<file path="config.mk">
export PLATFORM = asap7
export DESIGN_NAME = amiq_csv_encoder
export DESIGN_NICKNAME = d
export VERILOG_FILES = /design/src/rtl/amiq_csv_pkg.sv /design/src/rtl/amiq_bin2bcd.sv /design/src/rtl/amiq_csv_encoder.sv
export SDC_FILE = /design/constraint.sdc
export NUM_CORES = 1
export LEC_CHECK = 0
export ABC_AREA = 1
export BUFFER_PORTS_ARGS = -buffer_cell BUFx2_ASAP7_75t_R
export CORE_MARGIN = 1.5
export CORE_UTILIZATION = 50
export CORNER = TC
export CTS_BUF_LIST = BUFx2_ASAP7_75t_R BUFx4_ASAP7_75t_R BUFx8_ASAP7_75t_R
export DETAILED_ROUTE_END_ITERATION = 8
export PLACE_DENSITY = 0.71
export SKIP_CTS_REPAIR_TIMING = 1
export SYNTH_ARGS = -nofsm -noshare
export SYNTH_HDL_FRONTEND = slang
export SYNTH_HIERARCHICAL = 1
export SYNTH_MINIMUM_KEEP_SIZE = 0
export SYNTH_SLANG_ARGS = --single-unit
</file>
<file path="constraint.sdc">
# times in ps, capacitances in fF
create_clock -name clk -period 320 [get_ports clk]
set_input_delay 32 -clock clk [delete_from_list [all_inputs] [get_ports clk]]
set_output_delay 32 -clock clk [all_outputs]
set_load 10 [all_outputs]
</file>
<file path="src/rtl/amiq_csv_pkg.sv">
`default_nettype none
// ============================================================================
//  Module      : amiq_csv_pkg
//  Description : Shared definitions for the CSV encoder: FSM state encoding,
//                ASCII byte constants, digit-count helper and digit-to-ASCII
//                helper.
//  Revision    : 1.0 - initial release
// ============================================================================
package amiq_csv_pkg;

    // FSM state encoding
    typedef logic [2:0] state_t;
    localparam state_t c_ST_IDLE   = 3'd0;
    localparam state_t c_ST_CONV   = 3'd1;
    localparam state_t c_ST_SIGN   = 3'd2;
    localparam state_t c_ST_DIGITS = 3'd3;
    localparam state_t c_ST_DELIM  = 3'd4;

    // ASCII bytes emitted on the output stream
    localparam logic [7:0] c_ASCII_DELIM = 8'h2C;
    localparam logic [7:0] c_ASCII_ZERO  = 8'h30;
    localparam logic [7:0] c_ASCII_MINUS = 8'h2D;

    // ceil(width * log10(2)) using a fixed-point log10(2) = 0.30103
    function automatic int ndig(input int width);
        return (width * 30103 + 99999) / 100000;
    endfunction

    // One BCD nibble to its ASCII character
    function automatic logic [7:0] ascii_digit(input logic [3:0] nib);
        return c_ASCII_ZERO + {4'b0000, nib};
    endfunction

endpackage
`default_nettype wire

</file>
<file path="src/rtl/amiq_bin2bcd.sv">
`default_nettype none
// ============================================================================
//  Module      : amiq_bin2bcd
//  Description : Iterative double-dabble binary-to-BCD converter. A start
//                pulse loads the operand; exactly DATA_W shift steps follow,
//                after which done_o rises and stays high until the next start.
//  Ports       : clk, rst       - clock, synchronous active-high reset
//                start_i        - load bin_i and begin conversion
//                bin_i          - unsigned binary operand (DATA_W bits)
//                done_o         - conversion complete, bcd_o valid
//                bcd_o          - NDIG packed BCD digits, digit 0 in [3:0]
//  Revision    : 1.0 - initial release
// ============================================================================
module amiq_bin2bcd #(
    parameter int DATA_W = 32,
    parameter int NDIG   = 10
) (
    input  logic                clk,
    input  logic                rst,
    input  logic                start_i,
    input  logic [DATA_W-1:0]   bin_i,
    output logic                done_o,
    output logic [NDIG*4-1:0]   bcd_o
);

    localparam int c_BCD_W = NDIG * 4;
    localparam int c_CNT_W = $clog2(DATA_W + 1);

    logic [DATA_W-1:0]          bin_q;
    logic [c_BCD_W-1:0]         bcd_q;
    logic [c_CNT_W-1:0]         cnt_q;
    logic                       busy_q;
    logic                       done_q;

    logic [c_BCD_W-1:0]         w_bcd_adj;
    logic [c_BCD_W+DATA_W-1:0]  w_shift;

    // Add 3 to every digit >= 5 so the following left shift carries correctly
    always_comb begin
        w_bcd_adj = bcd_q;
        for (int i = 0; i < NDIG; i++) begin
            if (bcd_q[i*4 +: 4] >= 4'd5) begin
                w_bcd_adj[i*4 +: 4] = bcd_q[i*4 +: 4] + 4'd3;
            end
        end
        w_shift = {w_bcd_adj, bin_q} << 1;
    end

    always_ff @(posedge clk) begin
        if (rst) begin
            bin_q  <= '0;
            bcd_q  <= '0;
            cnt_q  <= '0;
            busy_q <= 1'b0;
            done_q <= 1'b0;
        end else if (start_i) begin
            bin_q  <= bin_i;
            bcd_q  <= '0;
            cnt_q  <= '0;
            busy_q <= 1'b1;
            done_q <= 1'b0;
        end else if (busy_q) begin
            bcd_q <= w_shift[c_BCD_W+DATA_W-1:DATA_W];
            bin_q <= w_shift[DATA_W-1:0];
            cnt_q <= cnt_q + c_CNT_W'(1);
            if (cnt_q == c_CNT_W'(DATA_W - 1)) begin
                busy_q <= 1'b0;
                done_q <= 1'b1;
            end
        end
    end

    assign done_o = done_q;
    assign bcd_o  = bcd_q;

endmodule
`default_nettype wire

</file>
<file path="src/rtl/amiq_csv_encoder.sv">
`default_nettype none
// ============================================================================
//  Module      : amiq_csv_encoder
//  Description : Encodes a stream of binary values into a comma-delimited
//                ASCII-decimal byte message "v0,v1,...,vN-1". m_last marks
//                the final digit of value NOF_VALUES-1.
//                Build option AMIQ_CSV_SIGNED_EN: treat s_data as two's
//                complement and prefix negative values with '-'.
//  Ports       : clk, rst                  - clock, synchronous active-high reset
//                s_valid/s_ready/s_data    - input value stream
//                m_valid/m_ready/m_data    - output ASCII byte stream
//                m_last                    - final byte of a message
//                value_cnt                 - values accepted in current message
//  Revision    : 1.0 - initial release
// ============================================================================
module amiq_csv_encoder
    import amiq_csv_pkg::*;
#(
    parameter int DATA_W     = 32,
    parameter int NOF_VALUES = 20
) (
    input  logic                              clk,
    input  logic                              rst,
    input  logic                              s_valid,
    output logic                              s_ready,
    input  logic [DATA_W-1:0]                 s_data,
    output logic                              m_valid,
    input  logic                              m_ready,
    output logic [7:0]                        m_data,
    output logic                              m_last,
    output logic [$clog2(NOF_VALUES+1)-1:0]   value_cnt
);

    localparam int c_NDIG  = ndig(DATA_W);
    localparam int c_CNT_W = $clog2(NOF_VALUES + 1);
    localparam int c_IDX_W = (c_NDIG > 1) ? $clog2(c_NDIG) : 1;

    state_t               state_q,     state_d;
    logic                 s_ready_q,   s_ready_d;
    logic                 m_valid_q,   m_valid_d;
    logic [7:0]           m_data_q,    m_data_d;
    logic                 m_last_q,    m_last_d;
    logic [c_CNT_W-1:0]   value_cnt_q, value_cnt_d;
    logic [c_IDX_W-1:0]   dig_idx_q,   dig_idx_d;
    logic                 neg_q,       neg_d;

    logic                 w_start;
    logic                 w_neg;
    logic [DATA_W-1:0]    w_mag;
    logic                 w_done;
    logic [c_NDIG*4-1:0]  w_bcd;
    logic [c_IDX_W-1:0]   w_first_idx;
    logic [c_IDX_W-1:0]   w_next_idx;
    logic [7:0]           w_first_chr;
    logic [7:0]           w_next_chr;
    logic                 w_take;
    logic                 w_last_val;

`ifdef AMIQ_CSV_SIGNED_EN
    // Magnitude of the most negative value still fits in DATA_W unsigned bits
    assign w_neg = s_data[DATA_W-1];
    assign w_mag = w_neg ? ((~s_data) + DATA_W'(1)) : s_data;
`else
    assign w_neg = 1'b0;
    assign w_mag = s_data;
`endif

    amiq_bin2bcd #(
        .DATA_W (DATA_W),
        .NDIG   (c_NDIG)
    ) u_bin2bcd (
        .clk     (clk),
        .rst     (rst),
        .start_i (w_start),
        .bin_i   (w_mag),
        .done_o  (w_done),
        .bcd_o   (w_bcd)
    );

    // Most significant non-zero digit; index 0 when the value is zero so a
    // lone "0" is emitted.
    always_comb begin
        w_first_idx = '0;
        for (int i = 0; i < c_NDIG; i++) begin
            if (w_bcd[i*4 +: 4] != 4'd0) begin
                w_first_idx = c_IDX_W'(i);
            end
        end
    end

    assign w_next_idx  = dig_idx_q - c_IDX_W'(1);
    assign w_first_chr = ascii_digit(w_bcd[w_first_idx*4 +: 4]);
    assign w_next_chr  = ascii_digit(w_bcd[w_next_idx*4 +: 4]);
    assign w_take      = m_valid_q && m_ready;
    assign w_last_val  = (value_cnt_q == c_CNT_W'(NOF_VALUES));

    always_comb begin
        state_d     = state_q;
        m_valid_d   = m_valid_q;
        m_data_d    = m_data_q;
        m_last_d    = m_last_q;
        value_cnt_d = value_cnt_q;
        dig_idx_d   = dig_idx_q;
        neg_d       = neg_q;
        w_start     = 1'b0;

        case (state_q)
            c_ST_IDLE: begin
                if (s_valid && s_ready_q) begin
                    w_start     = 1'b1;
                    neg_d       = w_neg;
                    value_cnt_d = value_cnt_q + c_CNT_W'(1);
                    state_d     = c_ST_CONV;
                end
            end
            c_ST_CONV: begin
                if (w_done) begin
                    m_valid_d = 1'b1;
                    if (neg_q) begin
                        m_data_d = c_ASCII_MINUS;
                        m_last_d = 1'b0;
                        state_d  = c_ST_SIGN;
                    end else begin
                        m_data_d  = w_first_chr;
                        dig_idx_d = w_first_idx;
                        m_last_d  = (w_first_idx == '0) && w_last_val;
                        state_d   = c_ST_DIGITS;
                    end
                end
            end
            c_ST_SIGN: begin
                if (w_take) begin
                    m_data_d  = w_first_chr;
                    dig_idx_d = w_first_idx;
                    m_last_d  = (w_first_idx == '0) && w_last_val;
                    state_d   = c_ST_DIGITS;
                end
            end
            c_ST_DIGITS: begin
                if (w_take) begin
                    if (dig_idx_q != '0) begin
                        m_data_d  = w_next_chr;
                        dig_idx_d = w_next_idx;
                        m_last_d  = (w_next_idx == '0) && w_last_val;
                    end else if (w_last_val) begin
                        // Final digit of the message just left; start a new message
                        m_valid_d   = 1'b0;
                        m_last_d    = 1'b0;
                        value_cnt_d = '0;
                        state_d     = c_ST_IDLE;
                    end else begin
                        m_data_d = c_ASCII_DELIM;
                        m_last_d = 1'b0;
                        state_d  = c_ST_DELIM;
                    end
                end
            end
            c_ST_DELIM: begin
                if (w_take) begin
                    m_valid_d = 1'b0;
                    state_d   = c_ST_IDLE;
                end
            end
            default: begin
                m_valid_d = 1'b0;
                m_last_d  = 1'b0;
                state_d   = c_ST_IDLE;
            end
        endcase

        // Registered so s_ready is low throughout reset and rises one cycle later
        s_ready_d = (state_d == c_ST_IDLE);
    end

    always_ff @(posedge clk) begin
        if (rst) begin
            state_q     <= c_ST_IDLE;
            s_ready_q   <= 1'b0;
            m_valid_q   <= 1'b0;
            m_data_q    <= 8'h00;
            m_last_q    <= 1'b0;
            value_cnt_q <= '0;
            dig_idx_q   <= '0;
            neg_q       <= 1'b0;
        end else begin
            state_q     <= state_d;
            s_ready_q   <= s_ready_d;
            m_valid_q   <= m_valid_d;
            m_data_q    <= m_data_d;
            m_last_q    <= m_last_d;
            value_cnt_q <= value_cnt_d;
            dig_idx_q   <= dig_idx_d;
            neg_q       <= neg_d;
        end
    end

    assign s_ready   = s_ready_q;
    assign m_valid   = m_valid_q;
    assign m_data    = m_data_q;
    assign m_last    = m_last_q;
    assign value_cnt = value_cnt_q;

endmodule
`default_nettype wire

</file>
==> impl_metrics.yaml, run 1 <==
status:
  status: "finished clean"
detailed_routing:
  wl_per_cell_um: 1.76
  vias: 7422
  top_layer_used: "M5"
  via_per_inst: 6.74
  drt_wl_total_mm: 1.94
  drtAntennaViolNets: 0
  drt_pass1_iterations: 3
  drtIter0Drc: 98
  wl_m3_um: 962
  drc: 0
  drt-m2-wl_um: 807
  m4_wirelength_um: 137
critical_path:
  path_class: "flop to flop"
  critPathTopFamily: "simple AND/OR/NAND/NOR gates"
  cp_num_buf_inv: 4
  cp_slowest_stage_delay_ps: 68
  crit_arrival_ps: 370
  worstPathMaxFanout: 4
  worstSetupPathDepth: 13
  path_common_cell: "NAND2x1"
  endpoint_kind: "flop"
  start_kind: "flop"
  required_ps: 375
  reg2reg_depth: 13
  path_cells: "INVx2 -> NOR2x1 -> AND2x2 -> NAND2x1 -> INVx1 -> NAND2x1 -> INVx1 -> NOR2x2 -> INVx2 -> OR3x1 -> NAND2x1 -> OAI21x1 -> AOI21x1"
  slowest_stage: "DFFHQNx1"
placement:
  hpwl_mm: 1.38
  io_buffers: 49
  globalplace.congestion: 0.562
synth:
  synth_top_area_share_pct: 29.8
  ys_types: 37
  ys_ff_latch: 101
  avgSynthCellArea_um2: 0.122
  syn_area_um2: 98.9
  yosysWarnings: 33
  synth_area_leader_cell: "DFFHQNx1"
  synthTopCellsByArea: "DFFHQNx1 30%, AOI21x1 8.8%, AO21x1 6.6%"
  ys_seq_area_share_pct: 29.8
  synth_flop_cell: "DFFHQNx1"
  synth_cells: 814
  ys_async_sr_fraction_pct: 0
floorplanning:
  die_area_um2: 291
  start_util_pct: 51.2
  dieWidth_um: 17.1
  die_h_um: 17.1
  ios: 52
  rows: 51
  core_area_um2: 193
run:
  max-cap-violations: 0
sta:
  slew_viol_final: 0
  fin_skew_ps: 7.29
  setup_violations: 0
  fin_crit_ps: 315
  period_share_pct: 98.4
  slew_headroom_pct: 61.1
  worstMarginPinSlew_ps: 124
  setup_tns_ps: 0
  final_hold_viol_count: 0
  max_freq_mhz: 3180
  rsz0062_at_grt: "true"
global_routing:
  overflow: 0
  grt_max_degree: 46
  grt_pass1_wl_mm: 3.02
  grt_usage_pct: 7.83
  grt_pass1_vias: 6598
cells_and_area:
  antenna_cells: 0
  layout_commonest_cell: "BUFx2"
  final_cell_mix: "109 x BUFx2, 101 x DFFHQNx1, 91 x BUFx3"
  nFillCells: 1024
  final_core_util_pct: 61.3
  drive_gt1_share_pct: 39.9
  nNetsFinal: 1031
  area_growth_pct: 19.7
clocking:
  ctsHtreeMaxLevel: 3
  cts_sinks: 101
  cts_inserted_buffers: 9
  clk_pin_slew_ps: 39
  cts-root-buf: "BUFx4"
  cts_buffer_depth: 2
  cts_tree: "built"
  clock_latency_ps: 71
power_and_ir_drop:
  leakagePower_nw: 112
  p_per_area_nw_per_um2: 10500
  ir_drop_mv: 3.48
hold_path:
  hold_depth: 4
  hp-class: "input port to flop"
## flip-flops by register name (all words and copies together) (netlist names)
signal and cells:
u_bin2bcd/bcd_o 40, u_bin2bcd/bin_q 32, m_data 6, u_bin2bcd/cnt_q 6, value_cnt 5, dig_idx_q 4
state_q 3, m_last 1, m_valid 1, s_ready 1, u_bin2bcd/busy_q 1, u_bin2bcd/done_o 1
## synth_stat cells, types with 2 or more instances
library cell / number
INVx3: 2
AOI211x1: 24
AND4x1: 7
XOR2x2: 21
INVx4: 3
AOI21x1: 75
OR4x1: 3
NOR2x2: 4
NAND2x2: 2
BUFx3: 9
AND3x1: 32
AO22x1: 6
BUFx2: 17
OR3x1: 14
BUFx4f: 5
OA211x2: 9
AND2x2: 41
INVx2: 22
AO21x1: 75
OA21x2: 43
NAND2x1: 68
OAI21x1: 54
NAND3x1: 2
BUFx6f: 10
NOR2x1: 61
DFFHQNx1: 101
AND3x4: 2
AOI221x1: 10
INVx1: 84
## tightest hold or removal path, delay by kind of cell
| family | cells | cell delay, ps |
|---|---|---|
| AO/OA/AOI/OAI | 1 | 15 |
| buffers and inverters | 2 | 32 |
| AND/OR/NAND/NOR | 1 | 10 |
## power by group
part | switching [mW] | total (mW) | internal [mW]
clock network | 0.167 | 0.242 | 0.0747
registers | 0.0241 | 0.448 | 0.424
logic | 0.314 | 0.555 | 0.241
total | 0.505 | 1.24 | 0.739
## path summary, 6_finish.rpt
kind,start,endpoint,slack (ps)
min reg2reg,u_bin2bcd/cnt_q[1],u_bin2bcd/cnt_q[1],53
max,u_bin2bcd/bcd_o[27],m_data[0],5
min,s_data[21],u_bin2bcd/bin_q[21],4
max reg2reg,u_bin2bcd/bcd_o[27],m_data[0],5
## layout make-up
type	count	area [um^2]	area share (%)
Tie cell	2	0.0875	0.0739
Inverter	111	5.61	4.74
Multi-Input combinational cell	559	60.0	50.6
Tap cell	102	2.97	2.51
Sequential cell	101	29.5	24.9
Clock buffer	9	0.919	0.776
Timing Repair Buffer	211	17.6	14.8
Clock inverter	7	1.84	1.55
## routing by layer
layer	up-vias	GRT usage [%]
M1	3084	-
M2	4023	19.1
M3	290	15.2
M4	25	2.12
M5	0	1.59
M6	0	0
M7	-	0
## through the flow
step,setup WS (ps),hold slack (ps),cell area (um^2),power (mW),instances
finish,5.17,3.66,118,1.24,1102
global route,-8.53,1.18,118,1.29,1102
CTS,-9.44,-27.1,112,1.21,1023
detailed placement,-1.59,54.4,109,0.981,1007
global placement,-1.00,53.7,109,0.979,1007
floorplan,-2.15,30.1,99.3,0.890,815
## logic make-up (layout without fill, tap and decap cells)
logic type,count (synthesis),in the layout,synth area share (%)
AOI/OAI and AO/OA,298,298,34.7
buffers and inverters,153,338,9.80
xor gates and xnor gates,21,21,3.41
DFF,101,101,29.8
and+or+nand+nor,240,240,22.3
other,1,2,0.0442
No activity file was read; power rests on OpenSTA's default activity.
==> inputs of run 2 (changes only) <==
--- a/config.mk
+++ b/config.mk
@@ -12,10 +12,9 @@
 export CORNER = TC
 export CTS_BUF_LIST = BUFx2_ASAP7_75t_R BUFx4_ASAP7_75t_R BUFx8_ASAP7_75t_R
 export DETAILED_ROUTE_END_ITERATION = 8
+export HOLD_SLACK_MARGIN = 15.0
 export PLACE_DENSITY = 0.71
 export SKIP_CTS_REPAIR_TIMING = 1
 export SYNTH_ARGS = -nofsm -noshare
 export SYNTH_HDL_FRONTEND = slang
-export SYNTH_HIERARCHICAL = 1
-export SYNTH_MINIMUM_KEEP_SIZE = 0
 export SYNTH_SLANG_ARGS = --single-unit
==> impl_metrics.yaml, run 2 <==
status:
  status: "finished clean"
global_routing:
  grt_usage_pct: 7.92
  grt_pass1_wl_mm: 3.00
  grt_max_degree: 78
  overflow: 0
  grt_pass1_vias: 6442
floorplanning:
  dieWidth_um: 16.8
  start_util_pct: 51.2
  rows: 50
  die_area_um2: 282
  ios: 52
  core_area_um2: 186
  die_h_um: 16.8
clocking:
  cts_tree: "built"
  cts_sinks: 101
  cts_buffer_depth: 2
  clk_pin_slew_ps: 36
  cts_inserted_buffers: 9
  cts-root-buf: "BUFx4"
  clock_latency_ps: 71
  ctsHtreeMaxLevel: 3
power_and_ir_drop:
  combPwrFrac_pct: 42.2
  ir_drop_mv: 3.59
  switching_share_pct: 40.1
  seq_power_share_pct: 37.9
  clock_power_share_pct: 19.9
  leakagePower_nw: 108
  p_int_mw: 0.695
  p_per_area_nw_per_um2: 10300
  power_switching_mw: 0.464
synth:
  synth_flop_cell: "DFFHQNx1"
  ys_async_sr_fraction_pct: 0
  synth_top_area_share_pct: 30.9
  syn_area_um2: 95.2
  synth_area_leader_cell: "DFFHQNx1"
  avgSynthCellArea_um2: 0.116
  synth_cells: 823
  yosys-top-cells-count: "121 x INVx1, 101 x DFFHQNx1, 92 x OA21x2"
  synthTopCellsByArea: "DFFHQNx1 31%, OA21x2 9.9%, NOR2x1 8.1%"
  ys_ff_latch: 101
  ys_seq_area_share_pct: 30.9
  yosysMostFrequentCell: "INVx1"
  yosysWarnings: 1
  ys_types: 36
cells_and_area:
  final_cell_mix: "131 x BUFx2, 117 x INVx1, 100 x DFFHQNx1"
  antenna_cells: 0
  stdcell_count: 1083
  drive_gt1_share_pct: 39.4
  layout_commonest_cell: "BUFx2"
  area_growth_pct: 17.8
  nNetsFinal: 1014
  largest_reg_flops: 40
  final_core_util_pct: 60.3
detailed_routing:
  via_per_inst: 6.91
  drt_pass1_iterations: 4
  vias: 7487
  drtAntennaViolNets: 0
  drt_wl_total_mm: 1.93
  drc: 0
  wl_per_cell_um: 1.78
  drtIter0Drc: 143
critical_path:
  startpoint: "u_bin2bcd.bcd_o[33]"
  path_class: "flop to flop"
  reg2reg_from: "u_bin2bcd.bcd_o[33]"
  worstPathMaxFanout: 15
  required_ps: 375
  crit_arrival_ps: 370
  start_kind: "flop"
  endpoint_kind: "flop"
sta:
  slew_headroom_pct: 57.5
  fin_crit_ps: 315
  setup_violations: 0
  period_share_pct: 98.5
  final_hold_viol_count: 0
  rsz0062_at_grt: "true"
  whs_ps: 20.1
  max_freq_mhz: 3170
  worstMarginPinSlew_ps: 136
  slew_viol_final: 0
  fin_skew_ps: 6.63
placement:
  io_buffers: 49
  place_inst: 979
  globalplace.congestion: 0.570
  hpwl_mm: 1.35
run:
  max-cap-violations: 0
hold_path:
  min_from: "rst"
  hp-class: "input port to flop"
[run 2: cell count changes after synthesis, moves of 19 or more]
cell / previous run / this run
BUFx2: 17 / 37
OAI21x1: 54 / 22
INVx1: 84 / 121
OA21x2: 43 / 92
NOR2x1: 61 / 88
INVx2: 22 / 3
AOI21x1: 75 / 30
[run 2: final timing paths]
path | to | cells after the start | slack, ps
setup / recovery | m_data[1] | 9 | 5
hold / removal | m_data[4] | 4 | 20
setup reg to reg | m_data[1] | 9 | 5
hold reg to reg | m_data[5] | 1 | 53
[run 2: cell type report]
cell class / count / area [um^2]
Tap cell: 100 / 2.92
Sequential cell: 101 / 29.5
Inverter: 125 / 5.60
Clock inverter: 7 / 1.76
Multi-Input combinational cell: 552 / 56.5
Tie cell: 2 / 0.0875
Fill cell: 968 / 73.8
Clock buffer: 9 / 0.919
Timing Repair Buffer: 187 / 14.8
[run 2: cells by family after synthesis]
kind of cell           after synthesis  synth area share [%]
AO/OA/AOI/OAI                      287                  32.9
XOR/XNOR                            15                  2.53
flip-flops                         101                  30.9
AND/OR/NAND/NOR                    249                  23.7
buffers and inverters              170                  9.88
other                                1                0.0460
[run 2: power groups by stage]
stage	registers, mW	logic (mW)	clock network, mW
2_1_floorplan	0.456	0.393	0
3_3_place_gp	0.456	0.453	0
3_5_place_dp	0.456	0.454	0
4_1_cts	0.439	0.455	0.234
5_1_grt	0.441	0.509	0.244
6_report	0.439	0.489	0.230
[run 2: routing by layer]
| metal | wire length (um) | up-vias | GRT usage (%) |
|---|---|---|---|
| M7 | 0 | - | 0 |
| M6 | 0 | 0 | 0 |
| M5 | 44 | 0 | 1.75 |
| M4 | 147 | 38 | 2.17 |
| M3 | 956 | 372 | 15.6 |
| M2 | 781 | 4034 | 18.9 |
| M1 | - | 3043 | - |
[run 2: worst max-delay path: stages (launching register included)]
cell and delay [ps]:
DFFHQNx1 65, AND2x2 31, AND2x2 25, OR3x1 41, NAND2x2 51, NAND2x1 16
AO21x1 25, AOI21x1 16, OAI21x1 12, AOI21x1 13
[run 2: stage by stage]
step                      setup slack, ps  instance area (um^2)  TNS [ps]  power [mW]
final                                4.87                   112         0        1.16
after global routing                -7.56                   112     -20.8        1.19
after CTS                           0.522                   105         0        1.13
after detailed placement             8.03                   103         0       0.910
after global placement               10.5                   103         0       0.909
after floorplan                     0.639                  95.2         0       0.849
